--- src/rtl/operator_drain_pkg.sv ---
// Shared types and constants for the operator result drain.
package operator_drain_pkg;
    typedef enum logic {SER_LO, SER_HI} ser_state_t;
    typedef logic [63:0] result_t;
    localparam int DROP_CNT_W = 16;
endpackage

--- src/rtl/operator_result_drain_if.sv ---
// 32-bit valid/ready output stream carrying results as low/high word pairs.
interface operator_result_drain_if;
    logic [31:0] out_data;
    logic        out_valid;
    logic        out_ready;
    logic        out_last;

    modport master (output out_data, output out_valid, output out_last, input out_ready);
    modport slave  (input out_data, input out_valid, input out_last, output out_ready);
endinterface

--- src/rtl/operator_drain_fifo.sv ---
// DEPTH-entry result FIFO; pointers carry an extra MSB so level/full/empty
// fall straight out of the pointer difference.
module operator_drain_fifo
    import operator_drain_pkg::*;
#(
    parameter int DEPTH = 8,
    parameter int CNT_W = $clog2(DEPTH) + 1
) (
    input  logic             clk,
    input  logic             rst,
    input  logic             flush,
    input  logic             push,
    input  logic             pop,
    input  result_t          wr_data,
    output result_t          head,
    output logic [CNT_W-1:0] level,
    output logic             full,
    output logic             empty
);
    localparam int AW = CNT_W - 1;

    result_t          mem [DEPTH];
    logic [CNT_W-1:0] wr_ptr_q, wr_ptr_d;
    logic [CNT_W-1:0] rd_ptr_q, rd_ptr_d;

    always_comb begin
        wr_ptr_d = wr_ptr_q;
        rd_ptr_d = rd_ptr_q;
        if (flush) begin
            wr_ptr_d = '0;
            rd_ptr_d = '0;
        end else begin
            if (push) wr_ptr_d = wr_ptr_q + CNT_W'(1);
            if (pop)  rd_ptr_d = rd_ptr_q + CNT_W'(1);
        end
    end

    always_ff @(posedge clk or negedge rst) begin
        if (!rst) begin
            wr_ptr_q <= '0;
            rd_ptr_q <= '0;
        end else begin
            wr_ptr_q <= wr_ptr_d;
            rd_ptr_q <= rd_ptr_d;
        end
    end

    // NOTE: storage has no reset; the pointers alone decide which entries are valid.
    always_ff @(posedge clk) begin
        if (push && !flush) mem[wr_ptr_q[AW-1:0]] <= wr_data;
    end

    assign head  = mem[rd_ptr_q[AW-1:0]];
    assign level = wr_ptr_q - rd_ptr_q;
    assign full  = (level == CNT_W'(DEPTH));
    assign empty = (level == '0);
endmodule

--- src/rtl/operator_result_drain.sv ---
// Buffers 64-bit operator results and streams them out as low/high 32-bit words.
// Optional OPRES_DROP_CNT_EN adds a saturating drop_cnt output.
module operator_result_drain
    import operator_drain_pkg::*;
#(
    parameter int DEPTH = 8,
    parameter int CNT_W = $clog2(DEPTH) + 1
) (
    input  logic                    clk,
    input  logic                    rst,
    input  result_t                 z,
    input  logic                    z_valid,
    input  logic                    flush,
    operator_result_drain_if.master out_if,
    output logic [CNT_W-1:0]        level,
    output logic                    full,
    output logic                    empty,
    output logic                    overflow
`ifdef OPRES_DROP_CNT_EN
    ,
    output logic [DROP_CNT_W-1:0]   drop_cnt
`endif
);
    ser_state_t state_q, state_d;
    logic       overflow_q, overflow_d;
    result_t    head;
    logic       handshake, pop, push, drop;

    operator_drain_fifo #(.DEPTH(DEPTH), .CNT_W(CNT_W)) u_fifo (
        .clk     (clk),
        .rst     (rst),
        .flush   (flush),
        .push    (push),
        .pop     (pop),
        .wr_data (z),
        .head    (head),
        .level   (level),
        .full    (full),
        .empty   (empty)
    );

    // A full FIFO still accepts when the high-word handshake frees the head slot.
    assign handshake = out_if.out_valid && out_if.out_ready;
    assign pop       = handshake && (state_q == SER_HI) && !flush;
    assign push      = z_valid && !flush && (!full || pop);
    assign drop      = z_valid && !flush && !push;

    assign out_if.out_valid = !empty;
    assign out_if.out_last  = !empty && (state_q == SER_HI);
    assign out_if.out_data  = empty ? 32'h0 :
                              (state_q == SER_HI) ? head[63:32] : head[31:0];

    // NOTE: next-state is computed in always_comb with a default first so no latch
    // is inferred; the flops below take it with non-blocking assignments only.
    always_comb begin
        state_d    = state_q;
        overflow_d = overflow_q | drop;
        if (flush) begin
            state_d    = SER_LO;
            overflow_d = 1'b0;
        end else if (handshake) begin
            state_d = (state_q == SER_LO) ? SER_HI : SER_LO;
        end
    end

    always_ff @(posedge clk or negedge rst) begin
        if (!rst) begin
            state_q    <= SER_LO;
            overflow_q <= 1'b0;
        end else begin
            state_q    <= state_d;
            overflow_q <= overflow_d;
        end
    end

    assign overflow = overflow_q;

`ifdef OPRES_DROP_CNT_EN
    logic [DROP_CNT_W-1:0] drop_cnt_q, drop_cnt_d;

    always_comb begin
        drop_cnt_d = drop_cnt_q;
        if (flush) begin
            drop_cnt_d = '0;
        end else if (drop && (drop_cnt_q != {DROP_CNT_W{1'b1}})) begin
            drop_cnt_d = drop_cnt_q + DROP_CNT_W'(1);
        end
    end

    always_ff @(posedge clk or negedge rst) begin
        if (!rst) drop_cnt_q <= '0;
        else      drop_cnt_q <= drop_cnt_d;
    end

    assign drop_cnt = drop_cnt_q;
`endif
endmodule

--- src/flat_wrapper.sv ---
// flat-port wrapper written by rule: the top's interface ports become plain ports
module operator_result_drain_flat import operator_drain_pkg::*;
#(
    parameter int DEPTH = 8,
    parameter int CNT_W = $clog2(DEPTH) + 1
)
  (clk, rst, z, z_valid, flush, level, full, empty, overflow, out_if_out_data, out_if_out_valid, out_if_out_last, out_if_out_ready);
  operator_result_drain_if out_if_i ();
  input  logic clk;
  input  logic rst;
  input  result_t z;
  input  logic z_valid;
  input  logic flush;
  output logic [CNT_W-1:0] level;
  output logic full;
  output logic empty;
  output logic overflow;
  output wire logic [$bits(out_if_i.out_data)-1:0] out_if_out_data;
  output wire logic [$bits(out_if_i.out_valid)-1:0] out_if_out_valid;
  output wire logic [$bits(out_if_i.out_last)-1:0] out_if_out_last;
  input wire logic [$bits(out_if_i.out_ready)-1:0] out_if_out_ready;
  assign out_if_out_data = out_if_i.out_data;
  assign out_if_out_valid = out_if_i.out_valid;
  assign out_if_out_last = out_if_i.out_last;
  assign out_if_i.out_ready = out_if_out_ready;
  operator_result_drain #(.DEPTH(DEPTH), .CNT_W(CNT_W)) u_core (.clk(clk), .rst(rst), .z(z), .z_valid(z_valid), .flush(flush), .out_if(out_if_i), .level(level), .full(full), .empty(empty), .overflow(overflow));
endmodule
--- config.mk ---
export PLATFORM = asap7
export DESIGN_NAME = operator_result_drain_flat
export DESIGN_NICKNAME = d
export VERILOG_FILES = /design/src/rtl/operator_drain_pkg.sv /design/src/rtl/operator_result_drain_if.sv /design/src/rtl/operator_drain_fifo.sv /design/src/rtl/operator_result_drain.sv /design/src/flat_wrapper.sv
export SDC_FILE = /design/constraint.sdc
export NUM_CORES = 1
export LEC_CHECK = 0
export BUFFER_PORTS_ARGS = -buffer_cell BUFx2_ASAP7_75t_R
export CAP_MARGIN = 25
export CELL_PAD_IN_SITES_DETAIL_PLACEMENT = 1
export CELL_PAD_IN_SITES_GLOBAL_PLACEMENT = 1
export CORE_UTILIZATION = 45
export CORNER = TC
export CTS_CLUSTER_SIZE = 10
export DETAILED_ROUTE_END_ITERATION = 8
export PLACE_DENSITY = 0.78
export RECOVER_POWER = 25
export SYNTH_ARGS = -nofsm -noshare
export SYNTH_HDL_FRONTEND = slang
export SYNTH_SLANG_ARGS = --single-unit
--- constraint.sdc ---
# times in ps, capacitances in fF
create_clock -name clk -period 380 [get_ports clk]
set_clock_uncertainty 5 [all_clocks]
set_input_delay 19 -clock clk [delete_from_list [all_inputs] [get_ports clk]]
set_output_delay 19 -clock clk [all_outputs]
set_load 3 [all_outputs]
==> results of run 1 <==
==> power by group through the flow <==
stage                     logic [mW]  clock network [mW]  registers [mW]
final                           1.55                1.72            2.41
after global routing            1.59                1.76            2.42
after CTS                       1.38                1.69            2.40
after detailed placement        1.22                   0            2.44
after global placement          1.19                   0            2.43
after floorplan                 1.01                   0            2.42
==> path summary, 6_finish.rpt <==
| path | to | slack (ps) | depth (start not counted) |
|---|---|---|---|
| worst min register to register | u_core.u_fifo.mem[2][6]$_DFFE_PP_ | 60 | 2 |
| max in group asynchronous | u_core.u_fifo.wr_ptr_q[3]$_DFFE_PN0P_ | 318 | 8 |
| worst max register to register | u_core.u_fifo.mem[0][40]$_DFFE_PP_ | -109 | 16 |
| min in group asynchronous | u_core.u_fifo.rd_ptr_q[3]$_DFFE_PN0P_ | 26 | 8 |
| worst max-delay path | out_if_out_data[8] | -134 | 8 |
| worst min-delay path | u_core.u_fifo.mem[3][30]$_DFFE_PP_ | 5 | 5 |
==> kinds of logic (layout without fill, tap and decap cells) <==
| group | Yosys count | count (layout) |
|---|---|---|
| AOI/OAI and AO/OA | 915 | 915 |
| xor gates and xnor gates | 6 | 6 |
| adders and majority gates | 1 | 1 |
| buffers and inverters | 719 | 1233 |
| DFF | 522 | 522 |
| other | 1 | 10 |
| and+or+nand+nor | 914 | 921 |
==> cell type report <==
cell class / instances / area, sq um / area share (%)
repair buffers: 724 / 92.4 / 19.5
inverters: 444 / 19.6 / 4.15
tie cells: 10 / 0.437 / 0.0925
well taps: 266 / 7.76 / 1.64
clock buffers: 61 / 18.1 / 3.83
flip-flops and latches: 522 / 153 / 32.4
clock inverters: 4 / 0.991 / 0.210
multi-input cells: 1843 / 181 / 38.2
==> Yosys cell counts, types with 5 or more instances <==
cell / instances
INVx1_ASAP7_75t_R: 441
BUFx12f_ASAP7_75t_R: 8
AND3x1_ASAP7_75t_R: 298
AO21x1_ASAP7_75t_R: 230
AOI21x1_ASAP7_75t_R: 94
BUFx4f_ASAP7_75t_R: 7
OA21x2_ASAP7_75t_R: 227
AND4x1_ASAP7_75t_R: 5
AND2x2_ASAP7_75t_R: 6
BUFx2_ASAP7_75t_R: 208
AO21x2_ASAP7_75t_R: 95
NAND2x1_ASAP7_75t_R: 264
BUFx3_ASAP7_75t_R: 46
DFFASRHQNx1_ASAP7_75t_R: 10
OR3x1_ASAP7_75t_R: 322
DFFHQNx1_ASAP7_75t_R: 512
OR4x1_ASAP7_75t_R: 5
OA211x2_ASAP7_75t_R: 260
BUFx6f_ASAP7_75t_R: 6
==> flip-flops by register name, indices dropped and copies added (netlist names) <==
signal,count
u_core.overflow,1
u_core.state_q,1
u_core.u_fifo.mem,512
u_core.u_fifo.rd_ptr_q,4
u_core.u_fifo.wr_ptr_q,4
==> critical path: stages (launching register included) <==
cell	delay, ps
DFFASRHQNx1_ASAP7_75t_R	74
BUFx6f_ASAP7_75t_R	34
BUFx16f_ASAP7_75t_R	30
NAND2x1_ASAP7_75t_R	40
OA211x2_ASAP7_75t_R	33
OR3x1_ASAP7_75t_R	17
AND3x1_ASAP7_75t_R	40
OA21x2_ASAP7_75t_R	34
BUFx6f_ASAP7_75t_R	19
==> per-layer routing <==
metal / vias to the layer above / share of wire, % / routed length, um
M1: 11400 / - / -
M2: 18800 / 30 / 4400
M3: 3399 / 49 / 7170
M4: 450 / 16 / 2290
M5: 9 / 4.3 / 629
M6: 4 / 0.034 / 5
M7: - / 0.041 / 6
==> metrics by stage <==
stage	TNS [ps]	area, sq um	instances	setup WS [ps]
2_1_floorplan	-22585	376	3087	-45.6
3_3_place_gp	-9071	384	3316	-30.0
3_5_place_dp	-9179	384	3316	-30.6
4_1_cts	-19070	440	3717	-93.5
5_1_grt	-47654	473	3874	-127
6_report	-45526	473	3874	-134
==> timing repair <==
item	in CTS	in global routing
setup buffers	33	90
hold buffers	275	0
gates cloned	28	80
endpoints found under the setup margin	547	558
pin swaps	51	44
endpoints found under the hold margin	532	0
resized for setup	192	345
==> flow_results.org, run 1 <==
** Logic synthesis
- The largest total area in the synthesized netlist belongs to DFFHQNx1_ASAP7_75t_R.
- Ranked by total cell area, the synthesized netlist is headed by DFFHQNx1_ASAP7_75t_R, OA211x2_ASAP7_75t_R, OR3x1_ASAP7_75t_R.
- Number of storage elements in the synthesis netlist :: 522
- For this run, the number of Yosys warnings is 1.
- Area of the mapped netlist :: 373 sq um
- FFs w/ async S/R, synth :: 1.92%
- Share of the synthesized area in compound gates (AO/OA/AOI/OAI) :: 25.7%
- Synthesis handed over a netlist of 3078 instances.
- Post-synthesis share of cell area spent on full adders, half adders and majority gates :: 0.0547%
- In this run the mean area of a mapped cell was 0.121 sq um.
- Synthesis instantiated 42 different standard cells from the library.
- Summed over its instances, the top area cell type makes up 40.0% of the synthesized netlist area.
- After synthesis, flip-flops and latches occupy 41.0% of the total area.
- After synthesis, the largest family of logic cells by area is compound AO/OA/AOI/OAI gates.
- Commonest register cell after synthesis :: DFFHQNx1_ASAP7_75t_R
- Simple-gate portion of the synthesized area :: 21.6%
- Xor/xnor share of the synthesized area :: 0.266%

** Power and ir drop
- Registers are responsible for 42.4% of the overall power.
- Maximum ir drop on the vdd rail :: 0.00432 V
- Psw :: 1.60 mW
- Internal Power :: 4.07 mW
- Comb power frac :: 27.3%
- The clock network accounts for 30.2% of the total power.
- Standby leakage power :: 561 nW
- The design draws 5.68 mW.
- In this run switching power makes up 28.2% of total power.
- Dividing total power by cell area gives a power density of 12000 nW/um^2.

** Cells and area
- Number of filler instances in the final layout :: 5522
- Measured on the finished design, the core utilization comes to 57.5%.
- Most common cell after layout, fill and taps aside :: DFFHQNx1_ASAP7_75t_R
- From synthesis to final layout, the design area changed by 26.7%.
- Share of layout cells above drive strength 1 :: 40.1%
- Number of nets in the finished design :: 3673
- Highest-count cells in the layout ignoring fill and taps :: DFFHQNx1_ASAP7_75t_R, INVx1_ASAP7_75t_R, BUFx2_ASAP7_75t_R, OR3x1_ASAP7_75t_R, AND3x1_ASAP7_75t_R
- Inserted Diodes :: 0

** Global routing
- Routing layer with the top usage in global route :: M2
- In the global route stage, M3 resource usage came out at 31.8%.
- Entering global routing, the biggest net connects 81 pins.
- Via count of the first global-routing pass :: 29200
- For this run, global-route usage on M4 was measured as 3.12%.
- For this run the aggregate overflow at the end of global routing stands at 0.
- In the global route stage, M2 resource usage came out at 33.9%.
- The first global-routing pass estimated 17600 um of wire.
- Global routing used 14.9% of the available tracks across all layers.

** Drt
- The first TritonRoute pass finished after 4 iterations.
- Summed over all layers, the routed wires come to 14500 um.
- Dividing the detail-routed wire length by the instance count gives 3.74 um.
- Total number of vias :: 34100
- The detailed router finished its first iteration with 790 violations.
- Dividing the detail-routed via count by the number of cells gives 8.80.
- Post-DRT Antenna Nets :: 0
- In the routed design, unresolved DRC markers number 0.

** Timing
- Setup violations remaining at the end of the flow were counted as 560.
- Relative slew slack :: 34.2%
- The final-report hold violation count was 0.
- The smallest clock period supported by the final layout is computed as 514 ps.
- Dividing the final minimum period by the clock period gives 135%.
- Worst hold slack across all endpoints :: 5.02 ps
- Worst Max-Slew Pin Slew :: 211 ps
- The number of pins exceeding their max-slew limit in the final report was 0.
- Derived from the worst setup path, the maximum achievable clock frequency is 1.94 GHz.
- After layout, the worst setup slack is -134 ps.
- Unrepaired setup endpoints after global routing :: yes

** Placed design
- After legalization and detailed placement, the total HPWL measured 6760 um.
- The count of buffers added on input and output ports is 109.
- The congestion estimate from routability-driven global placement came to 0.575.

** Clocking
- TritonCTS built the clock tree.
- The H-tree generated during clock tree synthesis spans 2 levels.
- CTS Buf Count :: 58
- Library cell used as clock root buffer :: BUFx8_ASAP7_75t_R
- Clock transition time at the flip-flop clock pins of the worst setup and hold paths :: 13 ps
- Longest Clk Path Bufs :: 3
- Count of clock tree sinks :: 522
- Worst-skew pair later-pin latency :: 109 ps

** Min path
- Critical hold path startpoint :: z[30]
- The path class of the tightest hold or removal check is input pin to register.

** Setup path
- Critical path endpoint category :: output port
- Worst Setup Path Type :: register to output port
- Maximum fanout count along the critical path :: 79
- R2r startpoint :: u_core.u_fifo.rd_ptr_q[0]$_DFFE_PN0P_
- The most critical setup path has its startpoint at u_core.u_fifo.rd_ptr_q[0]$_DFFE_PN0P_.
- Worst EP arrival :: 490 ps
- STA classifies the critical path startpoint as a register.
- For the worst setup path, the data required time is 356 ps.

** Die
- Once the floorplan was initialized, standard cells occupied 45.4% of the core.
- In this run the vertical extent of the chip is 30.8 um.
- In this run the horizontal extent of the chip is 30.8 um.
- Die Footprint :: 949 sq um
- The floorplan step defined a core boundary enclosing 822 sq um.
- During I/O placement, the number of pins put on the boundary was 110.
- Std cell rows :: 106

** Flow run
- Max-cap violations in this run came to 0.

** Outcome
- The flow ran to the end, but the final reports show violations.
- Violations in the final reports :: setup timing
Power figures use the tool's default switching activity.
==> run 2: changes to the inputs <==
--- a/config.mk
+++ b/config.mk
@@ -5,16 +5,19 @@
 export SDC_FILE = /design/constraint.sdc
 export NUM_CORES = 1
 export LEC_CHECK = 0
+export ABC_AREA = 1
 export BUFFER_PORTS_ARGS = -buffer_cell BUFx2_ASAP7_75t_R
 export CAP_MARGIN = 25
 export CELL_PAD_IN_SITES_DETAIL_PLACEMENT = 1
 export CELL_PAD_IN_SITES_GLOBAL_PLACEMENT = 1
-export CORE_UTILIZATION = 45
+export CORE_UTILIZATION = 46
 export CORNER = TC
 export CTS_CLUSTER_SIZE = 10
 export DETAILED_ROUTE_END_ITERATION = 8
+export GPL_ROUTABILITY_DRIVEN = 0
 export PLACE_DENSITY = 0.78
 export RECOVER_POWER = 25
+export REMOVE_ABC_BUFFERS = 1
 export SYNTH_ARGS = -nofsm -noshare
 export SYNTH_HDL_FRONTEND = slang
 export SYNTH_SLANG_ARGS = --single-unit
==> run 2 against run 1 <==
  * The run ends with slew limit, setup timing unresolved
  * Sequential share of layout area fell by 6.9 points
  * Final area up 27%
  * Clock power about the same
  * Critical path depth rose by 1
  * Count of clock-buffer cells in the layout did not move
  * Global-route usage fell by 0.56 points
  * Sequential power increased by 25%
  * Die area up 21%
  * Critical path type unchanged
  * Largest cell class unchanged
  * Largest power group is now combinational cells
==> flow_results.org, run 2 <==
** Power and ir drop
- In this run the power density over the cells is 14400 nW/um^2.
- Sequential fraction of design power :: 34.7%
- Internal power comes to 5.25 mW.
- Standby leakage power :: 559 nW
- Summed over all nets, the switching power comes to 3.42 mW.
- Proportion of power drawn by the clock network :: 20.1%
- The worst-case IR drop observed on VDD is 0.00791 V.
- Combinational logic is responsible for 45.2% of the overall power.
- Of the total power, the share spent switching nets is 39.5%.
- The design draws 8.67 mW.

** Timing
- Setup repair after global routing could not meet its margin everywhere.
- Relative slew slack :: -6.27%
- Worst hold slack across all endpoints :: 6.72 ps
- The final-report hold violation count came to 0.
- Portion of the clock cycle consumed by the worst path in the final layout :: 128%
- Worst Max-Slew Pin Slew :: 340 ps
- The number of pins exceeding their max-slew limit in the final report is 14.
- Total setup violations reported at the end of the flow :: 556
- The worst path in the final design needs a cycle of 486 ps, including I/O delays and setup.
- Across all setup checks in the final design, the least slack found is -106 ps.
- Max frequency :: 2.06 GHz

** Logic synthesis
- Most used standard cell by instance count after synthesis :: NAND2x1_ASAP7_75t_R
- Post-Syn Area per Cell :: 0.131 sq um
- Of all cell types, the one taking the most synthesized area is DFFHQNx1_ASAP7_75t_R.
- After synthesis, flip-flops and latches occupy 32.9% of the total area.
- Commonest register cell after synthesis :: DFFHQNx1_ASAP7_75t_R
- Synthesis produced a netlist whose cell count is 3548.
- Of the post-synthesis cell area, the dominant cell type holds 32.1%.
- Area of the mapped netlist :: 466 sq um
- Sorting the synthesized cells by area gives the leading types as DFFHQNx1_ASAP7_75t_R, NAND3x1_ASAP7_75t_R, OAI21x1_ASAP7_75t_R.
- Number of storage elements in the synthesis netlist :: 522
- For this run, asynchronously set or reset flops after synthesis account for 1.92%.
- Distinct cells, synth :: 36
- Synth warnings :: 1
- Ranked by instance count, the synthesized netlist is headed by NAND2x1_ASAP7_75t_R, INVx1_ASAP7_75t_R, OAI21x1_ASAP7_75t_R.

** Drt
- In the detailed route, the total length drawn on M4 is 1930 um.
- Post-DRT Antenna Nets :: 0
- The pre-antenna-repair detailed-routing pass consisted of 4 iterations.
- Drt wl/cell :: 3.70 um
- The routed layout has 36600 vias.
- Count of unresolved DRC violations after routing :: 0
- For this block, wires on M2 add up to 5060 um.
- Wire segments on M3 add up to 8330 um in the final route.
- In the routed layout, each cell is associated on average with a via count of 8.61.
- Total detailed-routing wirelength :: 15700 um
- For this block, the initial DRC count from the detailed router was 647.

** Min path
- Worst hold path depth :: 6
- Worst min-delay path class :: input pin to register
- End of the worst hold path :: u_core.u_fifo.mem[2][28]$_DFFE_PP_
- In this run the most critical hold path is launched from z[28].

** Placed design
- In this run the tool buffered the top-level ports with 109 buffer cells.
- Placed instance count :: 3776
- Summing all placed instances gives a cell area of 477 sq um.
- Detailed placer's ending HPWL :: 7080 um

** Clocking
- H-tree lvl count :: 2
- Worst-skew pair later-pin latency :: 108 ps
- No sink is reached through more buffers than the 3 on the longest clock path.
- Count of clock tree sinks :: 522
- Library cell used as clock root buffer :: BUFx8_ASAP7_75t_R
- TritonCTS built the clock tree.
- CTS Buf Count :: 58
- Clock transition time at the flip-flop clock pins of the worst setup and hold paths :: 13 ps

** Die
- The die covers 1140 sq um.
- Core Box Area :: 1000 sq um
- Chip Height :: 33.8 um
- Chip Width :: 33.8 um
- The floorplan has 117 rows.
- Pin placement for this block handled 110 I/O pins.
- Initial Util :: 46.4%

** Global routing
- Via count of the first global-routing pass :: 32800
- The total overflow left after global routing is 0.
- Global-route total usage across every layer :: 14.3%
- The first global-routing pass estimated 20200 um of wire.
- Entering global routing, the biggest net connects 59 pins.

** Cells and area
- Inserted Diodes :: 0
- The post-route netlist has 27.8% of its cells at a drive strength greater than 1.
- Most common cell after layout, fill and taps aside :: NAND2x1_ASAP7_75t_R
- The finished layout holds 4254 standard cells, fillers aside.
- The register with the most flip-flops in the layout has 512 of them.
- Highest-count cells in the layout ignoring fill and taps :: NAND2x1_ASAP7_75t_R, INVx1_ASAP7_75t_R, OAI21x1_ASAP7_75t_R, DFFHQNx1_ASAP7_75t_R, BUFx2_ASAP7_75t_R
- Counting the fill cells in the layout gives 6172.
- Relative to the synthesized area, the layout overhead comes to 29.0%.
- Number of nets in the finished design :: 4027
- The finished cells cover 601 sq um.

** Setup path
- R2r startpoint :: u_core.u_fifo.rd_ptr_q[0]$_DFFE_PN0P_
- Worst Setup Path Type :: register to output port
- Crit path required time :: 356 ps
- CP startpoint kind :: register
- FF-to-FF path depth :: 17
- R2R Path End :: u_core.u_fifo.mem[1][12]$_DFFE_PP_
- Maximum fanout count along the critical path :: 17
- Setup slack on the worst reg-to-reg path comes out at -81 ps.
- Critical path endpoint category :: output port
- Worst EP arrival :: 462 ps

** Flow run
- Max Cap Violations :: 0

** Outcome
- Violations in the final reports :: slew limit, setup timing
- Status :: finished, violations left
-- run 2: final cells by class --
| class | count | area [sq um] | share of cell area (%) |
|---|---|---|---|
| Clock inverter | 3 | 0.904 | 0.150 |
| Inverter | 537 | 24.1 | 4.01 |
| Tie cell | 10 | 0.437 | 0.0728 |
| Sequential cell | 522 | 153 | 25.5 |
| Tap cell | 293 | 8.54 | 1.42 |
| Multi-Input combinational cell | 2110 | 290 | 48.3 |
| Clock buffer | 61 | 18.3 | 3.05 |
| Timing Repair Buffer | 718 | 105 | 17.6 |
-- run 2: cell families after synthesis --
family	count (synthesis)	share of synthesized area (%)
and+or+nand+nor	1087	28.5
AOI/OAI and AO/OA	1012	26.2
buffers and inverters	915	12.0
DFF	522	32.9
xor gates and xnor gates	10	0.347
adders and majority gates	1	0.0438
other	1	0.00939
-- run 2: through the flow --
step                setup TNS [ps]  worst slack (ps)  util [%]
finish                      -35115              -106      59.9
global route                -39116              -114      59.9
CTS                         -15936             -88.4      56.5
detailed placement           -6207             -20.7      47.5
global placement             -3612             -16.2      47.5
floorplan                 -1036820             -2088         -
-- run 2: metal layers --
metal	track usage, %	part of all wire [%]
M2	33.1	32
M3	31.4	53
M4	2.54	12
M5	2.04	2.6
M6	0	0
M7	0	0
-- run 2: power groups by stage --
| stage | Sequential, mW | Clock, mW | Combinational, mW |
|---|---|---|---|
| floorplan | 3.04 | 0 | 2.53 |
| global placement | 3.02 | 0 | 3.13 |
| detailed placement | 3.03 | 0 | 3.18 |
| CTS | 2.98 | 1.72 | 3.62 |
| global route | 3.04 | 1.78 | 4.04 |
| finish | 3.01 | 1.74 | 3.92 |
-- run 2: critical path: stages (launching register included) --
cell and delay, ps:
DFFASRHQNx1_ASAP7_75t_R 72, BUFx3_ASAP7_75t_R 29, BUFx6f_ASAP7_75t_R 21, NOR2x2_ASAP7_75t_R 20
BUFx10_ASAP7_75t_R 31, BUFx4f_ASAP7_75t_R 42, AOI221x1_ASAP7_75t_R 21, AO221x1_ASAP7_75t_R 40
AOI21x1_ASAP7_75t_R 17, BUFx3_ASAP7_75t_R 25
-- run 2: worst max-delay path by stage --
stage / startpoint / to / cells past startpoint
after floorplan: u_core.u_fifo.rd_ptr_q[0]$_DFFE_PN0P_ / u_core.u_fifo.wr_ptr_q[0]$_DFFE_PN0P_ / 9
after global placement: u_core.u_fifo.rd_ptr_q[0]$_DFFE_PN0P_ / u_core.u_fifo.mem[2][36]$_DFFE_PP_ / 12
after detailed placement: u_core.u_fifo.rd_ptr_q[0]$_DFFE_PN0P_ / u_core.u_fifo.mem[2][4]$_DFFE_PP_ / 12
after CTS: u_core.u_fifo.rd_ptr_q[2]$_DFFE_PN0P_ / out_if_out_data[25] / 11
after global routing: u_core.u_fifo.rd_ptr_q[0]$_DFFE_PN0P_ / out_if_out_data[13] / 9
final: u_core.u_fifo.rd_ptr_q[0]$_DFFE_PN0P_ / out_if_out_data[5] / 9
-- run 2: timing repair --
action,CTS,global route
gates resized for setup,511,392
setup endpoints to repair,546,558
hold buffers,220,0
pin swaps,157,233
cloned,90,32
setup buffers,61,47
hold endpoints to repair,532,0
==> run 3: changes to the inputs <==
--- a/config.mk
+++ b/config.mk
@@ -10,6 +10,7 @@
 export CAP_MARGIN = 25
 export CELL_PAD_IN_SITES_DETAIL_PLACEMENT = 1
 export CELL_PAD_IN_SITES_GLOBAL_PLACEMENT = 1
+export CORE_ASPECT_RATIO = 0.5
 export CORE_UTILIZATION = 46
 export CORNER = TC
 export CTS_CLUSTER_SIZE = 10
==> run 3 against run 2 <==
  * The run ends with setup timing unresolved
  * Hold slack got worse by 5.1 ps
  * Total power up 7.4%
  * Count of clock-buffer cells in the layout rose by 3
  * Critical path depth up 1
  * Die area rose by 0.67%
  * Register-to-register slack worse by 6 ps
  * Global-route usage grew 2.0 points
  * Clock power rose by 29%
  * Wire length up 12%
==> flow_results.org, run 3 (synthesized netlist as in run 2, its figures left out) <==
** Cells and area
- Highest-count cells in the layout ignoring fill and taps :: NAND2x1_ASAP7_75t_R, INVx1_ASAP7_75t_R, OAI21x1_ASAP7_75t_R, DFFHQNx1_ASAP7_75t_R, NAND3x1_ASAP7_75t_R
- Post-route core utilization :: 59.8%
- Most common cell after layout, fill and taps aside :: NAND2x1_ASAP7_75t_R
- Compared with the post-synthesis result, the final layout area differs by 29.2%.
- Max reg flops :: 512
- Share of layout cells above drive strength 1 :: 27.0%
- The number of antenna diodes in the final layout is 0.
- Number of nets in the finished design :: 3986
- Non-Filler Cell Area, Final :: 602 sq um

** Drt
- Before antenna repair, the detailed router went through 6 iterations.
- DRT M2 WL :: 5140 um
- Total length of routed M3 wires :: 9120 um
- In the routed design, unresolved DRC markers number 0.
- Total detailed-routing wirelength :: 17500 um
- Detailed Route Iter0 Violations :: 578
- Dividing the detail-routed via count by the number of cells gives 9.26.
- Detailed routing inserted a total of 38300 vias.
- Summed over all nets, wire length on M4 after detailed routing comes to 2560 um.
- Post-DRT Antenna Nets :: 0
- Dividing the detail-routed wire length by the instance count gives 4.25 um.

** Power and ir drop
- Total power consumption of the routed design :: 9.31 mW
- Standby leakage power :: 565 nW
- Ratio of total power to cell area :: 15500 nW/um^2
- IR analysis of the VDD net gives a maximum drop of 0.00843 V.

** Clocking
- Clock tree from TritonCTS :: done
- For the worst-skew pair, the clock arrives at the later sink with an insertion delay of 93 ps.
- Clock transition time at the flip-flop clock pins of the worst setup and hold paths :: 13 ps
- Clock tree synthesis selected as its root buffer the cell BUFx16f_ASAP7_75t_R.
- CTS built an H-tree with a depth of 2.
- CTS saw 522 sinks.
- Counting the buffers created by CTS gives 58.
- The clock passes through at most 3 buffers.

** Setup path
- STA classifies the critical path endpoint as an output port.
- Worst Setup Path Type :: register to output port
- R2r startpoint :: u_core.u_fifo.rd_ptr_q[0]$_DFFE_PN0P_
- Worst reg-to-reg setup slack :: -87 ps
- Cell type of the slowest stage on the worst timing path :: DFFASRHQNx1_ASAP7_75t_R
- The worst register-to-register path has a depth of 16.
- Max incr delay on CP :: 64 ps
- STA puts the critical path data required time at 356 ps.
- Dominant delay contributor by cell family on the critical path :: compound AO/OA/AOI/OAI gates
- The critical path crosses 10 cells after its start point.
- Cells traversed along the worst timing path :: BUFx3 > BUFx6f > BUFx16f > AO21x1 > AO21x1 > OA211x2 > NAND2x1 > NAND2x1 > AOI21x1 > BUFx3
- The worst setup path is launched from a register.
- Worst EP arrival :: 494 ps
- Along the worst path, the maximum fanout reaches 91.
- The number of buffers and inverters on the critical path is 4.
- The worst register-to-register path ends at u_core.u_fifo.mem[0][48]$_DFFE_PP_.

** Timing
- Measured against its own limit, the worst slew margin works out to 13.3%.
- Based on the critical path, the design can be clocked at up to 1.93 GHz.
- The smallest clock period supported by the final layout is computed as 518 ps.
- Hold Fails Final Rpt :: 0
- Setup violations remaining at the end of the flow were counted as 557.
- Portion of the clock cycle consumed by the worst path in the final layout :: 136%
- Pins over their slew limit :: 0
- Across all setup checks in the final design, the least slack found is -138 ps.
- Setup repair after global routing could not meet its margin everywhere.
- Worst Max-Slew Pin Slew :: 277 ps

** Flow run
- Across the run, the number of max-cap violations was 0.

** Placed design
- Prior to clock tree synthesis, the placed netlist has a worst setup slack of -23.7 ps.
- DP Area :: 473 sq um
- Number of buffer cells added on primary ports :: 109
- Once detailed placement completed, the half-perimeter wirelength came to 7000 um.

** Die
- Measured along the x axis, the die boundary spans 47 um.
- Die Footprint :: 1150 sq um
- Std cell rows :: 83
- Chip Height :: 24.5 um
- Number of ports placed on the die boundary :: 110
- Core Box Area :: 1010 sq um
- Initial Util :: 46.3%

** Min path
- End of the worst hold path :: u_core.u_fifo.mem[1][33]$_DFFE_PP_
- Worst min-delay path class :: input pin to register
- Critical hold path startpoint :: z[33]
- Worst hold path depth :: 6

** Global routing
- Global routing used 16.3% of the available tracks across all layers.
- After global routing the overflow that remains totals 0.
- Entering global routing, the biggest net connects 95 pins.
- The first global-routing pass estimated 22800 um of wire.
- The number of global-route vias before repair was 34800.

** Outcome
- The run finished, with violations left.
- The checks that failed: setup timing.
## run 3: cell type report
cell class / count / area (sq um)
fill: 5936 / 405
multi-input combinational: 2110 / 290
sequential: 522 / 153
timing repair buffer: 677 / 103
clock buffer: 64 / 25.6
inverter: 537 / 24.0
tap: 208 / 6.07
clock inverter: 2 / 0.467
tie: 10 / 0.437
## run 3: repair_timing
action                                  CTS  global route
hold buffers                            176             0
setup buffers                            83            56
endpoints found under the setup margin  540           558
resized for setup                       764           209
gates cloned                            115             3
hold endpoints to repair                532             0
pin swaps                               214           245
## run 3: per-stage QoR
step	hold WS, ps	setup TNS, ps	instances
2_1_floorplan	-7.16	-1036820	3179
3_3_place_gp	18.6	-1829	3684
3_5_place_dp	18.2	-5623	3684
4_1_cts	0.109	-18979	4123
5_1_grt	2.35	-42334	4130
6_report	1.67	-38052	4130
## run 3: how the worst max path moves through the flow
stage                                     startpoint                                    end  slack (ps)
3_3_place_gp   u_core.u_fifo.rd_ptr_q[2]$_DFFE_PN0P_  u_core.u_fifo.wr_ptr_q[0]$_DFFE_PN0P_         -13
5_1_grt        u_core.u_fifo.rd_ptr_q[0]$_DFFE_PN0P_                     out_if_out_data[2]        -130
6_report       u_core.u_fifo.rd_ptr_q[0]$_DFFE_PN0P_                     out_if_out_data[2]        -138
3_5_place_dp   u_core.u_fifo.rd_ptr_q[2]$_DFFE_PN0P_  u_core.u_fifo.wr_ptr_q[0]$_DFFE_PN0P_         -24
2_1_floorplan  u_core.u_fifo.rd_ptr_q[0]$_DFFE_PN0P_  u_core.u_fifo.wr_ptr_q[0]$_DFFE_PN0P_       -2088
4_1_cts        u_core.u_fifo.rd_ptr_q[0]$_DFFE_PN0P_                    out_if_out_data[30]         -70
## run 3: per-layer routing
layer / vias to the layer above / part of all wire [%] / global-route usage [%]
M6: 3 / 0.051 / 0
M4: 686 / 15 / 3.97
M3: 3778 / 52 / 36.5
M1: 12100 / - / -
M2: 21700 / 29 / 35.4
M5: 15 / 4.1 / 2.94
M7: - / 0.017 / 0
## run 3: worst register-to-register path: cells and delay by family, from the launching register on
family / cells / stage delay [ps]
flops: 1 / 64
fa+ha+maj: 1 / 36
simple gates: 5 / 95
buf+inv: 8 / 201
xor+xnor: 1 / 33
compound gates: 1 / 19
## run 3: where the power goes
group	internal (mW)	total, mW	leakage (nW)	switching (mW)
combinational	1.49	4.02	406	2.53
sequential	2.73	3.04	117	0.312
clock	1.52	2.25	41.9	0.732
